### config.mk
export PLATFORM = ihp-sg13g2
export DESIGN_NAME = axi_lite_manager
export DESIGN_NICKNAME = d
export VERILOG_FILES = /design/src/rtl/axi_lite_manager.sv
export SDC_FILE = /design/constraint.sdc
export NUM_CORES = 1
export LEC_CHECK = 0
export BUFFER_PORTS_ARGS = -buffer_cell sg13g2_buf_1
export CAP_MARGIN = 20
export CORE_MARGIN = 20
export CORE_UTILIZATION = 49
export DETAILED_ROUTE_END_ITERATION = 8
export PLACE_DENSITY = 0.82
export SLEW_MARGIN = 25
export SYNTH_ARGS = -nofsm -noshare
export SYNTH_HDL_FRONTEND = slang
export SYNTH_SLANG_ARGS = --single-unit
### constraint.sdc
create_clock -name ACLK -period 1.4 [get_ports ACLK]
set_input_delay 0 -clock ACLK [delete_from_list [all_inputs] [get_ports ACLK]]
set_output_delay 0 -clock ACLK [all_outputs]
set_load 0.01 [all_outputs]
### src/rtl/axi_lite_manager.sv
// axi_lite_manager: single-outstanding AXI4-Lite manager.
// Turns a valid/ready command into one AXI4-Lite write (AW/W/B) or read (AR/R)
// transaction and returns its completion on a valid/ready response port.
// All channel outputs are registered; no VALID depends combinationally on READY.
module axi_lite_manager #(
   parameter int unsigned ADDR_W   = 32,
   parameter int unsigned DATA_W   = 64,
   parameter int unsigned ERRCNT_W = 16,
   localparam int unsigned STRB_W  = DATA_W / 8
) (
   input  logic                ACLK,
   input  logic                ARESETn,
   // command port
   input  logic                cmd_valid,
   output logic                cmd_ready,
   input  logic                cmd_write,
   input  logic [ADDR_W-1:0]   cmd_addr,
   input  logic [DATA_W-1:0]   cmd_wdata,
   input  logic [STRB_W-1:0]   cmd_wstrb,
   // response port
   output logic                rsp_valid,
   input  logic                rsp_ready,
   output logic                rsp_write,
   output logic [DATA_W-1:0]   rsp_rdata,
   output logic [1:0]          rsp_resp,
   output logic [ERRCNT_W-1:0] err_count,
   // AXI write address / data / response
   output logic                AWVALID,
   input  logic                AWREADY,
   output logic [ADDR_W-1:0]   AWADDR,
   output logic                WVALID,
   input  logic                WREADY,
   output logic [DATA_W-1:0]   WDATA,
   output logic [STRB_W-1:0]   WSTRB,
   input  logic                BVALID,
   output logic                BREADY,
   input  logic [1:0]          BRESP,
   // AXI read address / data
   output logic                ARVALID,
   input  logic                ARREADY,
   output logic [ADDR_W-1:0]   ARADDR,
   input  logic                RVALID,
   output logic                RREADY,
   input  logic [DATA_W-1:0]   RDATA,
   input  logic [1:0]          RRESP
);

   typedef enum logic [2:0] {
      S_IDLE,
      S_WRITE,
      S_WRESP,
      S_READ,
      S_RDATA,
      S_RSP
   } state_e;

   state_e              state_q;
   logic                cmd_ready_q;
   logic                awvalid_q, wvalid_q, bready_q, arvalid_q, rready_q;
   logic [ADDR_W-1:0]   awaddr_q, araddr_q;
   logic [DATA_W-1:0]   wdata_q;
   logic [STRB_W-1:0]   wstrb_q;
   logic                rsp_valid_q, rsp_write_q;
   logic [DATA_W-1:0]   rsp_rdata_q;
   logic [1:0]          rsp_resp_q;
   logic [ERRCNT_W-1:0] err_q, err_d;

   // Saturating next value of the error counter; holds at all-ones.
   always_comb begin
      err_d = err_q;
      if (~&err_q) begin
         err_d = err_q + 1'b1;
      end
   end

   // Transaction FSM with all channel and response outputs registered.
   always_ff @(posedge ACLK or negedge ARESETn) begin
      if (!ARESETn) begin
         state_q     <= S_IDLE;
         cmd_ready_q <= 1'b0;
         awvalid_q   <= 1'b0;
         wvalid_q    <= 1'b0;
         bready_q    <= 1'b0;
         arvalid_q   <= 1'b0;
         rready_q    <= 1'b0;
         awaddr_q    <= '0;
         araddr_q    <= '0;
         wdata_q     <= '0;
         wstrb_q     <= '0;
         rsp_valid_q <= 1'b0;
         rsp_write_q <= 1'b0;
         rsp_rdata_q <= '0;
         rsp_resp_q  <= '0;
         err_q       <= '0;
      end else begin
         case (state_q)
            S_IDLE: begin
               // cmd_ready comes up one cycle after reset release, and is
               // re-armed directly by the response handshake otherwise.
               if (!cmd_ready_q) begin
                  cmd_ready_q <= 1'b1;
               end else if (cmd_valid) begin
                  cmd_ready_q <= 1'b0;
                  if (cmd_write) begin
                     awaddr_q  <= cmd_addr;
                     wdata_q   <= cmd_wdata;
                     wstrb_q   <= cmd_wstrb;
                     awvalid_q <= 1'b1;
                     wvalid_q  <= 1'b1;
                     state_q   <= S_WRITE;
                  end else begin
                     araddr_q  <= cmd_addr;
                     arvalid_q <= 1'b1;
                     state_q   <= S_READ;
                  end
               end
            end
            S_WRITE: begin
               // AW and W complete independently, in either order.
               if (awvalid_q && AWREADY) begin
                  awvalid_q <= 1'b0;
               end
               if (wvalid_q && WREADY) begin
                  wvalid_q <= 1'b0;
               end
               if ((!awvalid_q || AWREADY) && (!wvalid_q || WREADY)) begin
                  bready_q <= 1'b1;
                  state_q  <= S_WRESP;
               end
            end
            S_WRESP: begin
               if (BVALID) begin
                  bready_q    <= 1'b0;
                  rsp_write_q <= 1'b1;
                  rsp_rdata_q <= '0;
                  rsp_resp_q  <= BRESP;
                  rsp_valid_q <= 1'b1;
                  if (BRESP != 2'b00) begin
                     err_q <= err_d;
                  end
                  state_q <= S_RSP;
               end
            end
            S_READ: begin
               if (ARREADY) begin
                  arvalid_q <= 1'b0;
                  rready_q  <= 1'b1;
                  state_q   <= S_RDATA;
               end
            end
            S_RDATA: begin
               if (RVALID) begin
                  rready_q    <= 1'b0;
                  rsp_write_q <= 1'b0;
                  rsp_rdata_q <= RDATA;
                  rsp_resp_q  <= RRESP;
                  rsp_valid_q <= 1'b1;
                  if (RRESP != 2'b00) begin
                     err_q <= err_d;
                  end
                  state_q <= S_RSP;
               end
            end
            S_RSP: begin
               if (rsp_ready) begin
                  rsp_valid_q <= 1'b0;
                  cmd_ready_q <= 1'b1;
                  state_q     <= S_IDLE;
               end
            end
            default: begin
               state_q <= S_IDLE;
            end
         endcase
      end
   end

   assign cmd_ready = cmd_ready_q;
   assign rsp_valid = rsp_valid_q;
   assign rsp_write = rsp_write_q;
   assign rsp_rdata = rsp_rdata_q;
   assign rsp_resp  = rsp_resp_q;
   assign err_count = err_q;
   assign AWVALID   = awvalid_q;
   assign AWADDR    = awaddr_q;
   assign WVALID    = wvalid_q;
   assign WDATA     = wdata_q;
   assign WSTRB     = wstrb_q;
   assign BREADY    = bready_q;
   assign ARVALID   = arvalid_q;
   assign ARADDR    = araddr_q;
   assign RREADY    = rready_q;

endmodule

# After elaboration in Yosys (flattened, before gate mapping)
# Index checks and enable logic that the tools add are counted.
# totals
regBits	229
latch_bits	0
ram_bits	0
romBits	0
input_bits	182
output_inout_bits	226
word_cells	114
n_memories	0
# op_classes
addsub	1
multipliers	0
n_div	0
order_cmp	0
n_eq_ne	18
shift	0
muxes	48
n_bitwise	1
reduce_logical	30
# op_table
cell	count
two-way mux 64 bit	2
case mux 64 bit (2 select lines)	1
two-way mux 16 bit	5
case mux 16 bit (2 select lines)	1
inequality test 2 bit, second input constant	13
two-way mux 3 bit	7
AND reduction 5 bit	4
two-way mux 1 bit	19
case mux 3 bit (6 select lines)	1
adder 16 x 1 -> 16 bit, second input constant	1
AND reduction 16 bit	1
nonzero test 2 bit	8
case mux 1 bit (2 select lines)	7
AND reduction 4 bit	3
AND reduction 3 bit	3
AND reduction 7 bit	1
equality test 3 x 2 -> 1 bit, second input constant	2
equality test 3 bit, second input constant	2
two-way mux 2 bit	3
case mux 2 bit (2 select lines)	1
equality test 3 x 1 -> 1 bit, second input constant	1
logical AND 1 bit	3
logical NOT 3 bit	1
case mux 1 bit (3 select lines)	1
other kinds (5)	7

# Longest topological paths before layout
# Gate-level depths: netlist of the first run.
# depth
word_depth	5
ltp_mapped	7
mapped_depth_nobuf	5

# Worst setup path before layout of the first run
# No wires, ideal clock.
# synth_timing
path_type	reg-to-reg
startpoint	reg err_q[0], in the netlist err_count[0]
endpoint	reg err_q[14], in the netlist err_count[14]
setup_ns	0.119
arrival_ns	1.062
t_required_ns	1.281
path_slack_ns	0.219
stages_incl_launch_ff	6
path_cell_list	dfrbpq_1 -> and3_2 -> nand4_1 -> nor4_2 -> nand3_1 -> mux2_1
# synth_between
elab_chain_cells	5
# synth_rtl
element	line	text
from (decl)	66	logic [ERRCNT_W-1:0] err_q, err_d;
from (signal assigned)	139	err_q <= err_d;
from (signal assigned)	159	err_q <= err_d;
adder 16 x 1 -> 16 bit or AND reduction 16 bit (tied branches)	72, 71	
two-way mux 16 bit (*)	71	if (~&err_q) begin
two-way mux 16 bit (on tied branches)	158, 138	
two-way mux 16 bit (on tied branches)	152, 132	
case mux 16 bit (2 select lines) (*)	96	case (state_q)
# Mark *: on every way between the ends. The rest lies on a longest branch, timed or not. The select of a mux whose other input is x is not followed.
# A chain may end at the register's enable or synchronous reset.

# Final worst setup path of the first run
# layout_timing
startpoint	reg state_q[0]
endpoint	reg err_q[13], in the netlist err_count[13]
# layout_between
elab_chain_cells	3
# layout_rtl
element	line	text
from (decl)	57	state_e state_q;
from (signal assigned)	79	state_q <= S_IDLE;
from (signal assigned)	110	state_q <= S_WRITE;
from (signal assigned)	114	state_q <= S_READ;
equality test 3 bit or equality test 3 x 2 -> 1 bit (tied branches)	96	
inequality test 2 bit (no line) or nonzero test 2 bit (tied branches)	n/a	
AND reduction 5 bit (no line)	n/a	
# Parallel ways exist; a longest one is shown, timed or not.

==> impl_metrics.py, run 1 <==
metrics = {
    "final_layout": {
        "finalNonFillerCells": 1429,
        "final_layout_size_suffix_gt1_share_pct": 7.838,
        "layout.nets": 1609,
        "postLayoutCellArea_sq_um": 25350,
        "insertedDiodeCount": 0,
        "syn2layout_area_growth_pct": 50.31,
        "finish.utilization_pct": 75.42,
        "num-fill-cells": 1156,
    },
    "logic_synthesis": {
        "netlist_top_cells_count": "dfrbpq_1 (229), mux2_1 (142), nand3_1 (73), o21ai_1 (71), inv_1 (70)",
        "total_standard_cell_area_after_synthesis_sq_um": 16870,
        "postSynthAreaPerCell_sq_um": 23.30,
        "yosysSeqAreaShare_pct": 66.51,
        "synth_top_area_share_pct": 66.51,
        "synth_nets": 906,
        "netlist_top_cells_area": "dfrbpq_1 (67%), mux2_1 (15%), nand3_1 (3.9%), o21ai_1 (3.8%), inv_1 (2.3%)",
        "yosys.cell_count.top_type": "dfrbpq_1",
        "synthesis.yosys.warnings": 1,
        "netlist-cell-type-count": 30,
        "netlist.top_cell.by_area": "dfrbpq_1",
        "synth-seq-cells": 229,
        "synthFlopType": "dfrbpq_1",
        "post_synth_inst_count": 724,
    },
    "placed_design": {
        "placed_cells": 1211,
        "gp_routability_congestion": 0.6346,
        "detailedPlace.worstSlack_ps": 16.25,
        "detailedPlacementHpwl_um": 33980,
        "post_dp_cell_area_sq_um": 20770,
        "port_buffers": 407,
    },
    "clock_tree": {
        "clk-insertion-delay-late_ps": 290,
        "clock-sinks": 229,
        "cts_htree_levels": 3,
        "cts_root_buffer": "buf_8",
        "tritoncts": "built",
        "cts.path.max_buffers": 3,
        "clock_pin_slew_on_the_worst_setup_and_hold_paths_ps": 20,
        "tritoncts.num_buffers": 38,
    },
    "floorplanning": {
        "start_util_pct": 50.17,
        "ioPinCount": 408,
        "floorplan.tapcells": 0,
        "die_width_um": 225.5,
        "die-height_um": 225.5,
        "placement_rows": 48,
        "core_sq_um": 33620,
        "die-area_sq_um": 50860,
    },
    "global_route": {
        "global_route.usage.total_pct": 13.73,
        "overflow": 0,
        "grt_first_pass_wirelength_um": 78030,
        "largest_net_degree_at_the_start_of_global_routing": 9,
        "first_global_vias": 9067,
        "antenna_found_initial": 0,
    },
    "critical_path": {
        "end_kind": "register",
        "worst_setup_path_startpoint": "state_q[0]",
        "worst_ep_required_time_ps": 1570,
        "worst-path-max-fanout": 7,
        "critPathLaunchType": "register",
        "r2r_start": "state_q[0]",
        "critical_path_class": "register to register",
        "timing.critical_path.arrival_ps": 1470,
    },
    "drt": {
        "detail_route.wl_per_cell_um": 37.94,
        "route.antenna.remaining_nets": 0,
        "drt_first_iter_violations": 639,
        "vias": 8867,
        "route.final.wire_length_um": 54210,
        "drc_errors": 0,
        "drt_first_pass_iters": 5,
        "routed_via_density": 6.205,
    },
    "sta": {
        "hold_viol_final": 0,
        "timing.fmax_mhz": 766.1,
        "setup_viol": 0,
        "skew_ps": 9.415,
        "drv_slew": 0,
        "layout_setup_ws_ps": 94.64,
        "holdWs_ps": 16.89,
        "fin_setup_tns_ps": 0,
        "slew-limit-headroom_pct": 82.29,
        "worst-slew-pin-transition_ps": 444.1,
        "drv_fanout": 0,
        "period_share_pct": 93.24,
        "timing.final.crit_period_ps": 1305,
    },
    "power": {
        "cell_area_power_density_nw_per_um2": 1054,
        "power.leakage_nw": 795.0,
        "fin_total_pwr_mw": 26.73,
        "ir_worst_vdd_v": 0.01136,
    },
    "run_status": {
        "status": "finished, final reports clean",
    },
    "flow_run": {
        "cap_viol_max_count": 0,
    },
    "hold_path": {
        "hold_class": "primary input to register",
        "hp-start": "cmd_valid",
    },
}
==> routing by layer <==
layer / part of all wire, % / routed length, um / GRT usage [%]
Metal2: 52 / 28340 / 35.66
Metal3: 40 / 21910 / 19.29
Metal4: 7.1 / 3860 / 1.954
Metal5: 0.18 / 97 / 0.07471
==> layout make-up <==
type                       instances  area [sq um]  share of cell area (%)
clock buffer                      42          1687                   6.656
inverter                          70         381.0                   1.503
multi-input combinational        383          4870                   19.21
sequential                       229         11220                   44.25
timing repair buffer             705          7196                   28.38
==> critical path: stages, from the launching register on <==
cell and delay [ps]:
dfrbpq_1 180, buf_1 140, nor2_2 120, a22oi_1 150, nor4_2 230, buf_1 150
nand2_1 80, mux2_1 140
==> cells by family (layout without fill, tap and decap cells) <==
group                     after synthesis  count (layout)  synth area share [%]
buffers and inverters                 112             817                 4.809
xor gates and xnor gates               11              11                0.9467
and+or+nand+nor                       143             143                 7.702
muxes                                 142             142                 15.28
AOI/OAI and AO/OA                      87              87                 4.754
DFF                                   229             229                 66.51
==> power breakdown <==
part	switching (mW)	internal [mW]
Clock	2.01	3.84
Sequential	1.29	13.0
Combinational	3.47	3.09
==> registers in the layout, indices dropped and copies added (netlist names), 2 cells and up <==
| signal | flops |
|---|---|
| state_q | 3 |
| rsp_rdata | 64 |
| WSTRB | 8 |
| ARADDR | 32 |
| WDATA | 64 |
| AWADDR | 32 |
| err_count | 16 |
| rsp_resp | 2 |
==> layout by cell type (no fill, tap or decap), types with 11 or more instances in the layout <==
master / Yosys / routed
buf_2: 12 / 28
a21oi_1: 11 / 11
o21ai_1: 71 / 71
nand3_1: 73 / 73
nor2_1: 13 / 12
buf_8: 5 / 33
inv_1: 70 / 70
dfrbpq_1: 229 / 229
nand2_1: 15 / 14
mux2_1: 142 / 142
buf_16: 0 / 32
buf_1: 22 / 470
dlygate4sd3_1: 0 / 175
nor2b_1: 11 / 11
==> final timing paths <==
check,slack (ps),to,cells after the start
setup / recovery,90,err_count[13],7
hold / removal,20,cmd_ready,4
setup reg to reg,90,err_count[13],7
hold reg to reg,280,rsp_rdata[55],2
max in group asynchronous,620,AWADDR[2],4
min in group asynchronous,360,rsp_valid,2
==> timing repair <==
action | 4_1_cts | 5_1_grt
hold buffers | 175 | 0
gates resized for setup | 0 | 6
hold endpoints to repair | 206 | 0
endpoints found under the setup margin | 0 | 27
setup buffers | 0 | 1
Note: power is estimated with default switching activity, not from simulation.
==> run 2: changes to the inputs <==
Settings changed: CORE_UTILIZATION 49 to 45, PLACE_DENSITY 0.82 to 0.76.
==> run 2 against run 1 <==
  * Cell count down 0.28%
  * Hold slack better by 7.8 ps
  * Largest cell class unchanged
  * Clock power decreased by 1%
  * Sequential share of layout area up 0.32 points
  * Global-route usage shrank 2.0 points
  * Die area rose by 7.3%
  * First-iteration DRC count down 21%
  * Count of clock-buffer cells in the layout is the same
  * Critical path depth is 1 higher
==> impl_metrics.py, run 2 (same netlist as run 1, synthesis figures left out) <==
metrics = {
    "run_status": {
        "status": "finished, final reports clean",
    },
    "final_layout": {
        "total_area_of_multi_input_combinational_cells_sq_um": 4877,
        "num-fill-cells": 1445,
        "postLayoutCellArea_sq_um": 25170,
        "finalNonFillerCells": 1425,
        "insertedDiodeCount": 0,
        "syn2layout_area_growth_pct": 49.24,
        "seq_area_sq_um": 11220,
        "layout.nets": 1605,
        "final_layout_size_suffix_gt1_share_pct": 6.596,
        "layout_common_cells": "buf_1 (483), dfrbpq_1 (229), dlygate4sd3_1 (175)",
        "finish.utilization_pct": 68.85,
        "layout.cells.most_common": "buf_1",
    },
    "critical_path": {
        "path_delay_family": "buffers and inverters",
        "crit_path_frequent_cell": "buf_1",
        "r2r_start": "state_q[2]",
        "worst_ep_required_time_ps": 1540,
        "worst-path-max-fanout": 8,
        "critPathLaunchType": "register",
        "path_cells": "buf_1, nor2b_2, nand2_1, buf_4, buf_1, buf_2, nand3_1, o21ai_1",
        "timing.critical_path.arrival_ps": 1480,
        "cp_num_buf_inv": 4,
        "critical-path-slowest-cell": "dfrbpq_1",
        "worst_setup_path_startpoint": "state_q[2]",
        "reg2reg_slack_ps": 70,
        "r2r.worst_path.cells": 8,
        "critical_path_class": "register to register",
        "regToRegEndpoint": "rsp_rdata[56]",
        "slowest_delay_ps": 230,
        "end_kind": "register",
    },
    "power": {
        "cell_area_power_density_nw_per_um2": 1046,
        "power.leakage_nw": 975.9,
        "fin_total_pwr_mw": 26.34,
        "flop_pwr_share_pct": 54.1,
        "power.share.combinational_pct": 23.9,
        "ir_worst_vdd_v": 0.01103,
        "p_int_mw": 19.89,
        "total_switching_power_mw": 6.452,
        "p_sw_share_pct": 24.50,
        "power.clock.fraction_pct": 22.0,
    },
    "hold_path": {
        "hold_crit_endpoint": "BREADY",
        "hold_path_depth": 3,
        "hp-start": "BVALID",
        "hold_class": "primary input to register",
    },
    "drt": {
        "routed_via_density": 5.882,
        "route.final.wire_length_um": 49690,
        "drc_errors": 0,
        "vias": 8382,
        "route.antenna.remaining_nets": 0,
        "drt_first_iter_violations": 504,
        "drt_first_pass_iters": 4,
        "detail_route.wl_per_cell_um": 34.87,
    },
    "sta": {
        "setup_viol": 0,
        "drv_fanout": 0,
        "layout_setup_ws_ps": 66.15,
        "skew_ps": 10.91,
        "timing.fmax_mhz": 749.7,
        "period_share_pct": 95.27,
        "drv_slew": 0,
        "rsz0062_at_grt": "yes",
        "holdWs_ps": 24.66,
        "timing.final.crit_period_ps": 1334,
        "slew-limit-headroom_pct": 88.82,
        "hold_viol_final": 0,
        "fin_setup_tns_ps": 0,
        "worst-slew-pin-transition_ps": 280.4,
    },
    "clock_tree": {
        "clock_pin_slew_on_the_worst_setup_and_hold_paths_ps": 30,
        "clk-insertion-delay-late_ps": 290,
        "tritoncts.num_buffers": 38,
        "cts_htree_levels": 3,
        "cts.path.max_buffers": 3,
        "tritoncts": "built",
        "cts_root_buffer": "buf_8",
        "clock-sinks": 229,
    },
    "global_route": {
        "first_global_vias": 8701,
        "antenna_found_initial": 0,
        "overflow": 0,
        "largest_net_degree_at_the_start_of_global_routing": 9,
        "grt_first_pass_wirelength_um": 72250,
        "global_route.usage.total_pct": 11.72,
    },
    "placed_design": {
        "post_dp_cell_area_sq_um": 20580,
        "placed_cells": 1208,
        "gp_routability_congestion": 0.6274,
        "port_buffers": 407,
        "detailedPlace.worstSlack_ps": -3.535,
        "detailedPlacementHpwl_um": 33510,
    },
    "floorplanning": {
        "ioPinCount": 408,
        "die-area_sq_um": 54570,
        "die_width_um": 233.6,
        "placement_rows": 50,
        "die-height_um": 233.6,
        "floorplan.tapcells": 0,
        "core_sq_um": 36560,
        "start_util_pct": 46.13,
    },
    "flow_run": {
        "cap_viol_max_count": 0,
    },
}
## run 2: changes by cell type in the layout (fill, tap and decap cells not counted), moves of 2 or more
cell    previous run  this run
buf_1            470       483
buf_8             33        26
buf_2             28        23
buf_4              9         4
nor4_1             3         1
nor4_2             2         4
## run 2: worst max-delay path by stage
stage / slack [ps] / depth (start not counted) / to
2_1_floorplan: 220 / 5 / err_count[14]
3_3_place_gp: 20 / 6 / WSTRB[6]
3_5_place_dp: -4 / 7 / WSTRB[5]
4_1_cts: 80 / 7 / err_count[4]
5_1_grt: -7 / 8 / rsp_rdata[35]
6_report: 70 / 8 / rsp_rdata[56]
## run 2: timing repair
action | 4_1_cts | 5_1_grt
setup buffers | 0 | 0
gates resized for setup | 1 | 7
hold buffers | 175 | 0
endpoints found under the setup margin | 6 | 16
gates cloned | 0 | 0
endpoints found under the hold margin | 206 | 0
## run 2: worst reg2reg max path: stages, from the launching register on
cell	delay, ps
dfrbpq_1	230
buf_1	110
nor2b_2	90
nand2_1	50
buf_4	120
buf_1	190
buf_2	180
nand3_1	150
o21ai_1	80
## run 2: cell type report
cell class / count / share of cell area, %
repair buffers: 701 / 27.84
multi-input cells: 383 / 19.38
clock buffers: 42 / 6.704
flip-flops and latches: 229 / 44.57
inverters: 70 / 1.514
## run 2: power groups by stage
stage,Clock (mW),Combinational (mW),Sequential (mW)
detailed placement,0,5.75,14.2
global placement,0,5.58,14.1
global route,6.04,6.80,14.5
floorplan,0,2.44,14.5
finish,5.79,6.30,14.3
CTS,5.77,6.09,14.1
## run 2: routing by layer
metal   vias to the layer above  global-route usage (%)  wire [um]
Metal5                        -                       0          0
Metal4                        0                  0.5847       2193
Metal3                      307                   17.88      21700
Metal2                     4026                   29.76      25800
Metal1                     4049                       -          -
